$ cat src/rtl/md_pkg.sv
// Shared M-extension types and constants for the divide issue path and its helpers.
package md_pkg;

    typedef enum logic [1:0] {
        DIV  = 2'b00,
        DIVU = 2'b01,
        REM  = 2'b10,
        REMU = 2'b11
    } div_op_e;

    typedef enum logic [1:0] {
        IDLE = 2'b00,
        HOLD = 2'b01,
        DONE = 2'b10
    } state_e;

    localparam logic [31:0] DIV0_QUOT = 32'hFFFF_FFFF;
    localparam logic [31:0] INT_MIN   = 32'h8000_0000;
    localparam logic [31:0] NEG_ONE   = 32'hFFFF_FFFF;

    localparam int CNT_W = 4;

endpackage

$ cat src/rtl/md_special_case.sv
// Flags divide/remainder ops whose result follows from the operands alone (x/0, INT_MIN/-1).
// Latency: combinational; backpressure: none, pure function of its inputs.
module md_special_case
    import md_pkg::*;
(
    input  logic [1:0]  op_i,
    input  logic [31:0] op1_i,
    input  logic [31:0] op2_i,
    output logic        is_special_o,
    output logic [31:0] special_result_o
);

    div_op_e op;
    logic    div_zero;
    logic    overflow;

    assign op       = div_op_e'(op_i);
    assign div_zero = (op2_i == '0);
    assign overflow = ((op == DIV) || (op == REM)) && (op1_i == INT_MIN) && (op2_i == NEG_ONE);

    always_comb begin
        is_special_o     = div_zero || overflow;
        special_result_o = '0;
        if (div_zero) begin
            special_result_o = ((op == DIV) || (op == DIVU)) ? DIV0_QUOT : op1_i;
        end else if (overflow) begin
            special_result_o = (op == DIV) ? INT_MIN : '0;
        end
    end

endmodule

$ cat src/rtl/div_issue_ctrl.sv
// Holds divider operands for DIV_CYCLES cycles and stalls EX; x/0, overflow and cache hits finish in one cycle.
// Latency: 1 + DIV_CYCLES stall cycles (1 for special/hit), result next cycle; backpressure: drives stall_o, no downstream ready.
module div_issue_ctrl
    import md_pkg::*;
#(
    parameter int DIV_CYCLES   = 4,
    parameter bit ENABLE_CACHE = 1'b1
) (
    input  logic        clk,
    input  logic        rst_n,
    input  logic        start_i,
    input  logic [1:0]  div_opcode_i,
    input  logic [31:0] operand1_i,
    input  logic [31:0] operand2_i,
    input  logic [4:0]  rd_i,
    input  logic        flush_i,
    output logic        stall_o,
    output logic        busy_o,
    output logic [1:0]  div_opcode_o,
    output logic [31:0] operand1_o,
    output logic [31:0] operand2_o,
    input  logic [31:0] result_divide_i,
    output logic        valid_o,
    output logic [31:0] result_o,
    output logic [4:0]  rd_o
);

    localparam logic [CNT_W-1:0] CNT_INIT = 4'(DIV_CYCLES - 1);

    state_e             state_q, state_d;
    logic [CNT_W-1:0]   cnt_q, cnt_d;
    logic [1:0]         opc_q, opc_d;
    logic [31:0]        op1_q, op1_d;
    logic [31:0]        op2_q, op2_d;
    logic [4:0]         rd_q, rd_d;
    logic [31:0]        res_q, res_d;
    logic [4:0]         rd_out_q, rd_out_d;
    logic               cache_vld_q, cache_vld_d;
    logic [1:0]         cache_op_q, cache_op_d;
    logic [31:0]        cache_a_q, cache_a_d;
    logic [31:0]        cache_b_q, cache_b_d;
    logic [31:0]        cache_res_q, cache_res_d;

    logic               accept;
    logic               cache_hit;
    logic               hold_done;
    logic               is_special;
    logic [31:0]        special_result;

    md_special_case u_special (
        .op_i             (div_opcode_i),
        .op1_i            (operand1_i),
        .op2_i            (operand2_i),
        .is_special_o     (is_special),
        .special_result_o (special_result)
    );

    assign accept    = (state_q == IDLE) && start_i && !flush_i;
    assign cache_hit = ENABLE_CACHE && cache_vld_q && (cache_op_q == div_opcode_i)
                       && (cache_a_q == operand1_i) && (cache_b_q == operand2_i);
    assign hold_done = (state_q == HOLD) && (cnt_q == '0) && !flush_i;

    always_ff @(posedge clk or negedge rst_n) begin
        if (!rst_n) begin
            state_q     <= IDLE;
            cnt_q       <= '0;
            opc_q       <= '0;
            op1_q       <= '0;
            op2_q       <= '0;
            rd_q        <= '0;
            res_q       <= '0;
            rd_out_q    <= '0;
            cache_vld_q <= 1'b0;
            cache_op_q  <= '0;
            cache_a_q   <= '0;
            cache_b_q   <= '0;
            cache_res_q <= '0;
        end else begin
            state_q     <= state_d;
            cnt_q       <= cnt_d;
            opc_q       <= opc_d;
            op1_q       <= op1_d;
            op2_q       <= op2_d;
            rd_q        <= rd_d;
            res_q       <= res_d;
            rd_out_q    <= rd_out_d;
            cache_vld_q <= cache_vld_d;
            cache_op_q  <= cache_op_d;
            cache_a_q   <= cache_a_d;
            cache_b_q   <= cache_b_d;
            cache_res_q <= cache_res_d;
        end
    end

    always_comb begin
        state_d = state_q;
        case (state_q)
            IDLE: if (accept) state_d = (is_special || cache_hit) ? DONE : HOLD;
            HOLD: begin
                if (flush_i)            state_d = IDLE;
                else if (cnt_q == '0)   state_d = DONE;
            end
            DONE:    state_d = IDLE;
            default: state_d = IDLE;
        endcase
    end

    // Special results take priority over the cache and never write it.
    always_comb begin
        cnt_d       = cnt_q;
        opc_d       = opc_q;
        op1_d       = op1_q;
        op2_d       = op2_q;
        rd_d        = rd_q;
        res_d       = res_q;
        rd_out_d    = rd_out_q;
        cache_vld_d = cache_vld_q;
        cache_op_d  = cache_op_q;
        cache_a_d   = cache_a_q;
        cache_b_d   = cache_b_q;
        cache_res_d = cache_res_q;
        if (accept) begin
            opc_d = div_opcode_i;
            op1_d = operand1_i;
            op2_d = operand2_i;
            rd_d  = rd_i;
            if (is_special) begin
                res_d    = special_result;
                rd_out_d = rd_i;
            end else if (cache_hit) begin
                res_d    = cache_res_q;
                rd_out_d = rd_i;
            end else begin
                cnt_d = CNT_INIT;
            end
        end
        if (state_q == HOLD) begin
            cnt_d = (flush_i || (cnt_q == '0)) ? '0 : cnt_q - 4'd1;
        end
        if (hold_done) begin
            res_d       = result_divide_i;
            rd_out_d    = rd_q;
            cache_vld_d = 1'b1;
            cache_op_d  = opc_q;
            cache_a_d   = op1_q;
            cache_b_d   = op2_q;
            cache_res_d = result_divide_i;
        end
    end

    always_comb begin
        stall_o = accept || (state_q == HOLD);
        busy_o  = (state_q != IDLE);
        valid_o = (state_q == DONE) && !flush_i;
    end

    assign div_opcode_o = opc_q;
    assign operand1_o   = op1_q;
    assign operand2_o   = op2_q;
    assign result_o     = res_q;
    assign rd_o         = rd_out_q;

endmodule

$ cat config.mk
export PLATFORM = ihp-sg13g2
export DESIGN_NAME = div_issue_ctrl
export DESIGN_NICKNAME = d
export VERILOG_FILES = /design/src/rtl/md_pkg.sv /design/src/rtl/md_special_case.sv /design/src/rtl/div_issue_ctrl.sv
export SDC_FILE = /design/constraint.sdc
export NUM_CORES = 1
export LEC_CHECK = 0
export ABC_AREA = 1
export BUFFER_PORTS_ARGS = -buffer_cell sg13g2_buf_2
export CORE_MARGIN = 25
export CORE_UTILIZATION = 34
export CTS_CLUSTER_DIAMETER = 30
export DETAILED_ROUTE_END_ITERATION = 10
export SLEW_MARGIN = 30
export SYNTH_ARGS = -nofsm -noshare
export SYNTH_HDL_FRONTEND = slang
export SYNTH_SLANG_ARGS = --single-unit
$ cat constraint.sdc
create_clock -name clk -period 2.86 [get_ports clk]
set_input_delay 0.143 -clock clk [delete_from_list [all_inputs] [get_ports clk]]
set_output_delay 0.143 -clock clk [all_outputs]
set_load 0.02 [all_outputs]
* Word level (Yosys, flattened, before mapping)
Index checks and enable logic that the tools add are counted.
** Word-level totals
- Memories kept :: 0
- Memory bits (writable) :: 0
- Register bits after elaboration :: 213
- Bits in read-only memories :: 0
- Output and inout port bits :: 106
- Bits in latches :: 0
- Input port bits :: 107
** Cells by class
- Shifts and indexed selects :: 0
- Divide/modulo/power cells :: 0
- Bitwise logic cells :: 0
- Equal/unequal tests :: 13
- $mul :: 0
- $add $sub $neg :: 1
- Reductions and logical operators :: 28
- Order comparisons :: 0
- Mux-type cells :: 22
** Operators with widths (number)
- $mux W32 :: 8
- $eq A32 B32 Y1 :: 2
- $eq A32 B32 Y1 const B :: 2
- $logic_not A32 Y1 :: 1
- $mux W4 :: 5
- $mux W5 :: 4
- $logic_and A1 B1 Y1 :: 10
- $mux W2 :: 4
- $logic_or A1 B1 Y1 :: 6
- $reduce_bool A2 Y1 :: 3
- $eq A2 B1 Y1 const B :: 2
- $eq A2 B2 Y1 const B :: 2
- $logic_not A2 Y1 :: 2
- $logic_not A4 Y1 :: 1
- $ne A2 B1 Y1 const B :: 2
- $pmux W2 S2 :: 1
- $reduce_and A2 Y1 :: 2
- $sub A4 B1 Y4 const B :: 1
- $ne A3 B2 Y1 const B :: 1
- $reduce_and A3 Y1 :: 1
- $reduce_bool A3 Y1 :: 1
- $eq A2 B2 Y1 :: 1
- $ne A2 B2 Y1 const B :: 1
- $logic_not A1 Y1 :: 1

* Depth between registers and ports, before layout
Gate-level depths: netlist of run 1.
- Depth after elaboration :: 9
- Depth in mapped cells :: 16
- Depth with buffers taken out :: 14

* By module
Synthesis of run 1 repeated with hierarchy kept, for this count alone.
** Second synthesis, totals
- Cells, all modules :: 1241
- Area total of the unflattened synthesis :: 20352.0 µm²
** Modules (own cells, without submodules)
- div_issue_ctrl :: area an instance 18737.2 µm², instances 1, cells each 1082, seq. area each 10434.6 µm²
- md_special_case :: area an instance 1614.8 µm², instances 1, cells each 159, seq. area each 0.0 µm²

* Worst setup path after synthesis of run 1
No wires, ideal clock.
- Path kind :: reg-to-reg
- Start :: register cache_op_q[1]
- End :: register res_q[10], in the netlist result_o[10]
- Buffers on the path :: 2
- Required time :: 2.742 ns
- Data arrival time :: 1.002 ns
- Period minus slack after synthesis :: 1.120 ns
- Setup slack :: 1.740 ns
- Stages on the path, launching flop included :: 16
- Library setup time :: 0.118 ns
- Cells stage by stage :: dfrbpq_1 -> inv_1 -> nor2_2 -> nor2_2 -> nand3_1 -> nor3_2 -> nand2_1 -> nor2_1 -> nand2_2 -> nand2_2 -> nand2_2 -> nand2_2 -> buf_8 -> buf_16 -> nand2_2 -> nand2_1
** Between the ends
- Word-level cells in the longest chain between the ends :: 6
** RTL lines
- start: declaration :: line div_issue_ctrl.sv:39 : logic [1:0] cache_op_q, cache_op_d;
- start signal: assignment :: line div_issue_ctrl.sv:88 : cache_op_q <= cache_op_d;
- $eq A2 B2 Y1 :: line div_issue_ctrl.sv:59 : assign cache_hit = ENABLE_CACHE && cache_vld_q && (cache_op_q == div_opcode_i)
- $logic_and A1 B1 Y1 :: line div_issue_ctrl.sv:59
- $logic_and A1 B1 Y1 (2 in a row) :: line div_issue_ctrl.sv:60 : && (cache_a_q == operand1_i) && (cache_b_q == operand2_i);
- $reduce_bool A3 Y1 (no source line)
- $reduce_and A2 Y1 (no source line)
- end signal: assignment :: line div_issue_ctrl.sv:85 : res_q <= res_d;
- end: declaration :: line div_issue_ctrl.sv:36 : logic [31:0] res_q, res_d;
No other way between the ends.
A chain may end at the register's enable or synchronous reset.

* Worst setup path in the final report of run 1
- Start :: input operand1_i[15]
- End :: register res_q[6], in the netlist result_o[6]
** Between the ends
- Word-level cells in the longest chain between the ends :: 8
- Elaborated cells on any way between the ends :: 14
** RTL lines
- start: declaration :: line div_issue_ctrl.sv:13 : input logic [31:0] operand1_i,
- $eq A32 B32 Y1 :: line md_special_case.sv:19 : assign overflow = ((op == DIV) || (op == REM)) && (op1_i == INT_MIN) && (op2_i == NEG_ONE);
- $logic_and A1 B1 Y1 (2 in a row) :: line md_special_case.sv:19
- $mux W32 :: line md_special_case.sv:26 : end else if (overflow) begin
- $mux W32 :: line md_special_case.sv:24 : if (div_zero) begin
- $mux W32 :: line div_issue_ctrl.sv:127 : if (is_special) begin
- $mux W32 :: line div_issue_ctrl.sv:122 : if (accept) begin
- $mux W32 :: line div_issue_ctrl.sv:140 : if (hold_done) begin
Parallel ways exist; a longest one is shown, timed or not. The select of a mux whose other input is x is not followed.

==> impl_metrics.env, run 1 <==
export IMPL_status="finished with violations"
export IMPL_antennaDiodeCount=0
export IMPL_portBuffers=212
export IMPL_skew_ns=0.0168
export IMPL_htree_num_levels=4
export IMPL_avgSynthCellArea_um2=16.7
export IMPL_slew_headroom_pct=88.5
export IMPL_drtIter0Drc=550
export IMPL_swShare_pct=22.7
export IMPL_violations="max-fanout violations"
export IMPL_slew_viol_final=0
export IMPL_clockBufferDepth=3
export IMPL_setup_viol_count_final=0
export IMPL_synth_simple_area_share_pct=22.3
export IMPL_routed_wl_metal4_um=1220
export IMPL_netlist_instances=1161
export IMPL_nets=1734
export IMPL_synth_fp_nets=1268
export IMPL_vdd_drop_max_v=0.0164
export IMPL_power_clock_fraction_pct=43.6
export IMPL_vias=9593
export IMPL_die_y_um=289
export IMPL_wl_per_cell_um=31.5
export IMPL_numClockSinks=213
export IMPL_drc_errors=0
export IMPL_grt_pass1_vias=10200
export IMPL_cts_root_buf="buf_8"
export IMPL_dp_hpwl_um=41900
export IMPL_arrival_ns=2.26
export IMPL_grtUsagemetal2_pct=19.4
export IMPL_period_share_pct=69.6
export IMPL_whs_ns=0.156
export IMPL_power_frac_seq_pct=40.0
export IMPL_cts_tree="built"
export IMPL_worstMarginPinSlew_ns=0.287
export IMPL_cts_buffers_inserted=89
export IMPL_hold_viol=0
export IMPL_grt_pass1_wl_um=77400
export IMPL_avgViaCountPerCell=5.72
export IMPL_gp_congestion=0.542
export IMPL_ctsResizeCount=0
export IMPL_utilization_pct=49.9
export IMPL_setup_tns_final_ns=0
export IMPL_synth_xor_area_share_pct=1.72
export IMPL_synth_cell_types=26
export IMPL_ant_nets=0
export IMPL_p_switching_mw=3.47
export IMPL_leakage_nw=2000
export IMPL_combPwrFrac_pct=16.4
export IMPL_core_um2=55800
export IMPL_worst_path_max_fanout=8
export IMPL_synthTopCellsByArea="dfrbpq_1, nand2_1, mux2_1"
export IMPL_p_per_area_nw_per_um2=548
export IMPL_die_width_um=289
export IMPL_ios=213
export IMPL_drt_metal2_wl_um=27300
export IMPL_fin_ws_ns=0.869
export IMPL_syn_to_final_growth_pct=43.4
export IMPL_drv_cap=0
export IMPL_overflow=0
export IMPL_grt_usage_pct=8.14
export IMPL_synth_top_area_share_pct=53.8
export IMPL_drv_fanout=1
export IMPL_rsz0062_at_grt="no"
export IMPL_setup_worst_path_start_class="input port"
export IMPL_metal3WireLength_um=24300
export IMPL_holdBufCountCts=100
export IMPL_intPower_mw=11.8
export IMPL_gr_usage_metal3_pct=13.6
export IMPL_busiest_layer="Metal2"
export IMPL_yosysWarnings=1
export IMPL_yosysSeqAreaShare_pct=53.8
export IMPL_ys_ff_latch=213
export IMPL_max_freq_mhz=502
export IMPL_clock_latency_ns=0.40
export IMPL_first_pass_iters=5
export IMPL_die_area_um2=83500
export IMPL_synthMuxAreaShare_pct=7.57
export IMPL_syn_cell_area_um2=19400
export IMPL_critPathRequiredTime_ns=3.13
export IMPL_crit_type="input port to flip-flop"
export IMPL_metal4_usage_pct=0.192
export IMPL_post_place_ws_ns=0.859
export IMPL_grt_antenna_before_repair=0
export IMPL_post_cts_setup_buffers=0
export IMPL_hold_class="input port to async pin"
export IMPL_grt_max_degree=17
export IMPL_cp_end_kind="flip-flop"
export IMPL_cts_clk_slew_worst_paths_ns=0.02
export IMPL_rows=62
export IMPL_n_tap_cell=0
export IMPL_start_util_pct=34.8
export IMPL_synth_compound_area_share_pct=7.16
export IMPL_synth_area_leader_cell="dfrbpq_1"
export IMPL_layout_drive_gt1_share_pct=25.7
export IMPL_routed_wl_um=52900
export IMPL_fin_crit_ns=1.99
export IMPL_synth_comb_area_leader="simple AND/OR/NAND/NOR gates"
==> power by group through the flow <==
stage	Sequential, mW	Clock, mW	Combinational (mW)
after CTS	6.11	6.67	2.54
after global routing	6.20	6.85	2.77
after detailed placement	6.12	0	2.43
after global placement	6.10	0	2.40
final	6.10	6.65	2.50
after floorplan	6.28	0	1.21
==> per-stage QoR <==
step           power, mW  std cells  cell area (um2)
6_report            15.2       1677            27800
3_5_place_dp        8.55       1433            21400
2_1_floorplan       7.49       1161            19400
4_1_cts             15.3       1674            27800
5_1_grt             15.8       1677            27800
3_3_place_gp        8.51       1433            21400
==> logic make-up after synthesis <==
kind of cell              after synthesis
AOI/OAI and AO/OA                     147
xor gates and xnor gates               23
DFF                                   213
and+or+nand+nor                       537
buffers and inverters                 160
muxes                                  81
==> final cells by class <==
| class | instances | area, um2 |
|---|---|---|
| clock buffers | 101 | 4470 |
| clock inverters | 40 | 263 |
| multi-input cells | 788 | 7520 |
| inverters | 101 | 675 |
| flip-flops and latches | 213 | 10400 |
| fillers | 3134 | 28000 |
| repair buffers | 434 | 4470 |
==> synth_stat cells, drive strengths merged <==
| library cell | count |
|---|---|
| nand3 | 85 |
| dfrbpq | 213 |
| nor2 | 81 |
| xor2 | 9 |
| a21oi | 16 |
| xnor2 | 14 |
| mux2 | 81 |
| nand2 | 324 |
| a22oi | 32 |
| o21ai | 99 |
| inv | 101 |
| nand2b | 17 |
| nand4 | 15 |
| buf | 59 |
| nor3 | 9 |
| nor2b | 6 |
==> final timing paths <==
| check | from | to | slack (ns) | cells after the start |
|---|---|---|---|---|
| worst max-delay path | operand1_i[15] | result_o[6] | 0.87 | 16 |
| worst min-delay path | rst_n | result_o[10] | 0.16 | 2 |
| worst max register to register | cache_a_q[13] | result_o[6] | 0.92 | 13 |
| worst min register to register | cnt_q[3] | cnt_q[3] | 0.27 | 2 |
| max in group asynchronous | rst_n | rd_q[0] | 1.93 | 5 |
| min in group clk | start_i | rd_q[3] | 0.16 | 4 |
==> layout by cell type, fill, tap and decap left out, drive strengths merged <==
cell and count:
buf 432, nand2 324, dfrbpq 213, inv 141, dlygate4sd3 103, o21ai 99
nand3 85, mux2 81, nor2 81, a22oi 32, nand2b 17, a21oi 16
nand4 15, xnor2 14, xor2 9, nor3 9, nor2b 6
==> registers in the layout, indices dropped and copies added, names as in the netlist <==
register      count
cache_op_q        2
result_o         32
cache_vld_q       1
rd_q              5
cache_b_q        32
rd_o              5
operand2_o       32
state_q           2
cache_res_q      32
cache_a_q        32
operand1_o       32
cnt_q             4
div_opcode_o      2
==> routing by layer <==
layer,share of wire (%),vias up
Metal1,-,4961
Metal2,52,4460
Metal5,0.049,-
Metal3,46,170
Metal4,2.3,2
==> critical path, cell delays in order <==
cell           delay, ns
dlygate4sd3_1       0.36
buf_2               0.09
inv_1               0.07
nand2_1             0.05
nand3_1             0.23
nor3_1              0.21
nand2_1             0.09
nor2_1              0.08
nand2_2             0.10
nand2_2             0.05
nand2_2             0.08
nand2_2             0.11
buf_1               0.17
buf_1               0.28
nand2_2             0.10
nand2_1             0.06
(Power assumes the default switching activity.)
==> run 2: changes to the inputs <==
==> constraint.sdc (replaced) <==
create_clock -name clk -period 2.1 [get_ports clk]
set_input_delay 0.105 -clock clk [delete_from_list [all_inputs] [get_ports clk]]
set_output_delay 0.105 -clock clk [all_outputs]
set_load 0.02 [all_outputs]
==> run 2 against run 1 <==
  * The flow still finishes with violations (max-fanout violations)
  * Clock power rose by 37%
  * Count of clock-buffer cells in the layout unchanged
  * Core utilization is 0.20 points higher
  * Hold slack lost 0.14 ns
  * Clock skew is 0.010 ns lower
  * Critical path depth increased by 1
  * Design area increased by 0.40%
  * Sequential cell count unchanged
==> impl_metrics.env, run 2 (synthesis results as in run 1) <==
export IMPL_grt_usage_pct=8.37
export IMPL_slew_viol_final=0
export IMPL_r2r_end="result_o[23]"
export IMPL_grt_antenna_before_repair=0
export IMPL_fin_ws_ns=0.360
export IMPL_critPathRequiredTime_ns=2.37
export IMPL_clock_latency_ns=0.40
export IMPL_gr_usage_metal3_pct=13.7
export IMPL_r2r_cells=14
export IMPL_worstMarginPinSlew_ns=0.314
export IMPL_worst_path_largest_cell_delay_ns=0.37
export IMPL_metal4_usage_pct=0.262
export IMPL_routed_wl_um=54300
export IMPL_setup_worst_path_start_class="input port"
export IMPL_vias=9610
export IMPL_leakage_nw=2000
export IMPL_nets=1740
export IMPL_critPathSlowestCell="dlygate4sd3_1"
export IMPL_drv_fanout=1
export IMPL_htree_num_levels=4
export IMPL_ctsResizeCount=0
export IMPL_r2r_start="cache_b_q[17]"
export IMPL_start_util_pct=34.8
export IMPL_placed_cells=1443
export IMPL_grtUsagemetal2_pct=20.2
export IMPL_crit_start="operand1_i[0]"
export IMPL_endpoint="result_o[23]"
export IMPL_cts_tree="built"
export IMPL_hold_class="input port to async pin"
export IMPL_antennaDiodeCount=0
export IMPL_slew_headroom_pct=87.5
export IMPL_p_total_mw=20.9
export IMPL_cp_end_kind="flip-flop"
export IMPL_place_area_um2=21500
export IMPL_worstPathCellList="dlygate4sd3_1 -> buf_2 -> inv_2 -> nand2_1 -> nand2_1 -> nor2_1 -> nand2_1 -> nor2_1 -> nand2_1 -> nor3_2 -> nand2_2 -> nand2_2 -> nand2_2 -> nand2_2 -> buf_1 -> nand2_1 -> nand2_1"
export IMPL_layout_drive_gt1_share_pct=25.9
export IMPL_fin_crit_ns=1.74
export IMPL_crit_family="simple AND/OR/NAND/NOR gates"
export IMPL_utilization_pct=50.1
export IMPL_gp_congestion=0.546
export IMPL_violations="max-fanout violations"
export IMPL_cp_depth=17
export IMPL_avgViaCountPerCell=5.68
export IMPL_cts_clk_slew_worst_paths_ns=0.02
export IMPL_post_cts_setup_buffers=0
export IMPL_drc_errors=0
export IMPL_cts_buffers_inserted=86
export IMPL_numClockSinks=213
export IMPL_wl_per_cell_um=32.1
export IMPL_cp_common_cell="nand2_1"
export IMPL_rrSetupSlack_ns=0.36
export IMPL_drv_cap=0
export IMPL_vdd_drop_max_v=0.0170
export IMPL_crit_type="input port to flip-flop"
export IMPL_overflow=0
export IMPL_busiest_layer="Metal2"
export IMPL_finalInstanceArea_um2=28000
export IMPL_dp_hpwl_um=42600
export IMPL_rows=62
export IMPL_n_tap_cell=0
export IMPL_status="finished with violations"
export IMPL_first_pass_iters=4
export IMPL_hold_viol=0
export IMPL_post_place_ws_ns=0.340
export IMPL_cts_root_buf="buf_8"
export IMPL_core_um2=55800
export IMPL_worst_path_max_fanout=7
export IMPL_grt_pass1_wl_um=79400
export IMPL_grt_max_degree=17
export IMPL_ant_nets=0
export IMPL_setup_viol_count_final=0
export IMPL_period_share_pct=82.8
export IMPL_portBuffers=212
export IMPL_cp_num_buf_inv=4
export IMPL_max_freq_mhz=575
export IMPL_die_width_um=289
export IMPL_setup_tns_final_ns=0
export IMPL_final_cell_mix="nand2_1, buf_2, dfrbpq_1"
export IMPL_ios=213
export IMPL_clockBufferDepth=3
export IMPL_grt_pass1_vias=10200
export IMPL_rsz0062_at_grt="no"
export IMPL_die_area_um2=83500
export IMPL_die_y_um=289
export IMPL_arrival_ns=2.01
export IMPL_syn_to_final_growth_pct=44.0
export IMPL_p_per_area_nw_per_um2=746
export IMPL_instances_no_fill=1691
export IMPL_holdBufCountCts=102
export IMPL_skew_ns=0.00633
export IMPL_drtIter0Drc=585
export IMPL_whs_ns=0.0171
export IMPL_layout_commonest_cell="nand2_1"
run 2: worst register-to-register path, stage delays in order (launching register included):
cell and delay, ns:
dfrbpq_1 0.17, inv_2 0.04, nor2_1 0.04, nor2_1 0.11, nand3_1 0.20, nor3_1 0.14, nand2_1 0.08, nor2_1 0.08
nand2_2 0.10, nand2_2 0.04, nand2_2 0.12, nand2_2 0.15, buf_1 0.22, nand2_1 0.09, nand2_1 0.05
run 2: layout make-up:
cell class / instances / area, um2
clock buffer: 101 / 4470
clock inverter: 45 / 288
fill: 3098 / 27800
inverter: 101 / 675
multi-input combinational: 788 / 7520
sequential: 213 / 10400
timing repair buffer: 443 / 4560
run 2: power breakdown:
group | internal [mW] | switching [mW]
Combinational | 1.54 | 1.90
Sequential | 7.66 | 0.661
Clock | 6.86 | 2.23
run 2: per-layer routing:
layer / part of all wire, % / vias to the layer above / routed length, um
Metal1: - / 4989 / -
Metal5: 0.0074 / - / 4
Metal2: 52 / 4451 / 28100
Metal4: 2.4 / 2 / 1320
Metal3: 46 / 168 / 24900
run 2: how the worst min path moves through the flow:
| stage | from | endpoint | slack [ns] | cells after the start |
|---|---|---|---|---|
| 2_1_floorplan | rst_n | cache_a_q[0] | 0.20 | 0 |
| 3_3_place_gp | cnt_q[3] | cnt_q[3] | 0.26 | 2 |
| 3_5_place_dp | cnt_q[3] | cnt_q[3] | 0.26 | 2 |
| 4_1_cts | rst_n | cache_a_q[29] | 0.009 | 1 |
| 5_1_grt | rst_n | cache_a_q[29] | 0.01 | 1 |
| 6_report | rst_n | cache_a_q[29] | 0.02 | 1 |
==> run 3: changes to the inputs <==
==> constraint.sdc (replaced) <==
create_clock -name clk -period 1.8 [get_ports clk]
set_input_delay 0.09 -clock clk [delete_from_list [all_inputs] [get_ports clk]]
set_output_delay 0.09 -clock clk [all_outputs]
set_load 0.02 [all_outputs]
==> run 3 against run 2 <==
  * Via count is 1.6% higher
  * Critical path depth is 5 lower
  * The run still ends with max-fanout violations unresolved
  * Design area is 0.73% higher
  * Hold slack better by 0.11 ns
  * First-iteration DRC count is 1.2% higher
  * Sequential power is 17% higher
  * Worst setup slack worse by 0.19 ns
==> impl_metrics.env, run 3 (synthesis results as in run 1) <==
export IMPL_grt_max_degree=17
export IMPL_worstMarginPinSlew_ns=0.245
export IMPL_numClockSinks=213
export IMPL_rsz0062_at_grt="no"
export IMPL_ios=213
export IMPL_syn_to_final_growth_pct=45.0
export IMPL_hold_class="input port to flip-flop"
export IMPL_busiest_layer="Metal2"
export IMPL_max_freq_mhz=614
export IMPL_min_to="result_o[16]"
export IMPL_slew_headroom_pct=90.2
export IMPL_n_tap_cell=0
export IMPL_setup_viol_count_final=0
export IMPL_first_pass_iters=5
export IMPL_rrSetupSlack_ns=0.17
export IMPL_dp_hpwl_um=42500
export IMPL_layout_drive_gt1_share_pct=26.4
export IMPL_layout_commonest_cell="nand2_1"
export IMPL_status="finished with violations"
export IMPL_period_share_pct=90.4
export IMPL_cts_buffers_inserted=83
export IMPL_avgViaCountPerCell=5.77
export IMPL_grt_pass1_wl_um=79300
export IMPL_placed_cells=1448
export IMPL_fin_crit_ns=1.63
export IMPL_r2r_cells=12
export IMPL_place_area_um2=21700
export IMPL_core_um2=55800
export IMPL_antennaDiodeCount=0
export IMPL_final_cell_mix="nand2_1, buf_2, dfrbpq_1"
export IMPL_utilization_pct=50.5
export IMPL_arrival_ns=1.90
export IMPL_routed_wl_um=54400
export IMPL_r2r_end="result_o[4]"
export IMPL_metal4_usage_pct=0.0807
export IMPL_rows=62
export IMPL_worst_path_max_fanout=7
export IMPL_setup_worst_path_start_class="flip-flop"
export IMPL_drv_cap=0
export IMPL_vdd_drop_max_v=0.0188
export IMPL_slew_viol_final=0
export IMPL_portBuffers=212
export IMPL_p_per_area_nw_per_um2=870
export IMPL_finalInstanceArea_um2=28200
export IMPL_gp_congestion=0.539
export IMPL_drtIter0Drc=592
export IMPL_skew_ns=0.00870
export IMPL_holdPathStages=6
export IMPL_grt_pass1_vias=10100
export IMPL_hold_viol=0
export IMPL_critPathRequiredTime_ns=2.07
export IMPL_ant_nets=0
export IMPL_die_width_um=289
export IMPL_violations="max-fanout violations"
export IMPL_crit_type="flip-flop to flip-flop"
export IMPL_die_area_um2=83500
export IMPL_min_from="div_opcode_i[1]"
export IMPL_instances_no_fill=1692
export IMPL_cts_clk_slew_worst_paths_ns=0.02
export IMPL_drc_errors=0
export IMPL_nets=1744
export IMPL_cts_tree="built"
export IMPL_grt_usage_pct=8.40
export IMPL_grtUsagemetal2_pct=20.3
export IMPL_drv_fanout=1
export IMPL_cp_end_kind="flip-flop"
export IMPL_start_util_pct=34.8
export IMPL_grt_antenna_before_repair=0
export IMPL_htree_num_levels=4
export IMPL_setup_tns_final_ns=0
export IMPL_wl_per_cell_um=32.1
export IMPL_leakage_nw=1990
export IMPL_r2r_start="cache_b_q[26]"
export IMPL_overflow=0
export IMPL_die_y_um=289
export IMPL_gr_usage_metal3_pct=13.8
export IMPL_cts_root_buf="buf_8"
export IMPL_clockBufferDepth=3
export IMPL_vias=9761
export IMPL_clock_latency_ns=0.40
==> run 3: cell count changes in the layout (fill, tap and decap cells not counted), sizes merged <==
cell / delta
buf: +9
inv: -10
dlygate4sd3: +2
==> run 3: cell type report <==
type                    count  area [um2]
repair buffers            450        4720
clock inverters            35         236
flip-flops and latches    213       10400
clock buffers             105        4570
multi-input cells         788        7520
fillers                  3103       27600
inverters                 101         675
==> run 3: per-layer routing <==
metal	share of wire, %	wire length, um
Metal4	2.9	1550
Metal2	51	28000
Metal3	46	24900
Metal5	0	0
==> run 3: how the worst max path moves through the flow <==
stage                   end  cells past startpoint  slack (ns)     startpoint
5_1_grt        result_o[21]                     12       0.007  cache_b_q[26]
3_3_place_gp   result_o[29]                     14        0.19  cache_b_q[17]
2_1_floorplan  result_o[10]                     15        0.68  cache_op_q[1]
4_1_cts        result_o[25]                     12        0.12  cache_b_q[26]
6_report        result_o[4]                     12        0.17  cache_b_q[26]
3_5_place_dp   result_o[21]                     12        0.16  cache_b_q[26]
==> run 3: critical path, stage by stage, from the launching register on <==
cell      delay, ns
dfrbpq_1       0.19
xnor2_1        0.12
nand3_1        0.23
nor3_1         0.15
nand2_1        0.08
nor2_1         0.09
nand2_2        0.08
nand2_2        0.04
nand2_2        0.05
nand2_2        0.12
buf_1          0.22
nand2_2        0.08
nand2_1        0.05
==> run 3: stage by stage <==
step	setup WS, ns	hold slack [ns]	total power, mW
floorplan	0.680	0.187	11.9
global placement	0.189	0.254	13.5
detailed placement	0.158	0.264	13.6
CTS	0.120	0.105	24.6
global route	0.00684	0.128	25.4
finish	0.172	0.127	24.5
==> run 3: where the power goes <==
part,internal (mW),switching [mW]
Sequential,8.94,0.764
Combinational,1.82,2.22
Clock,8.15,2.60
Total,18.9,5.59
==> run 3: repair_timing <==
item,in CTS,in global routing
gates resized for setup,0,1
setup buffers,0,0
endpoints found under the setup margin,0,1
hold buffers,104,0
endpoints found under the hold margin,137,0
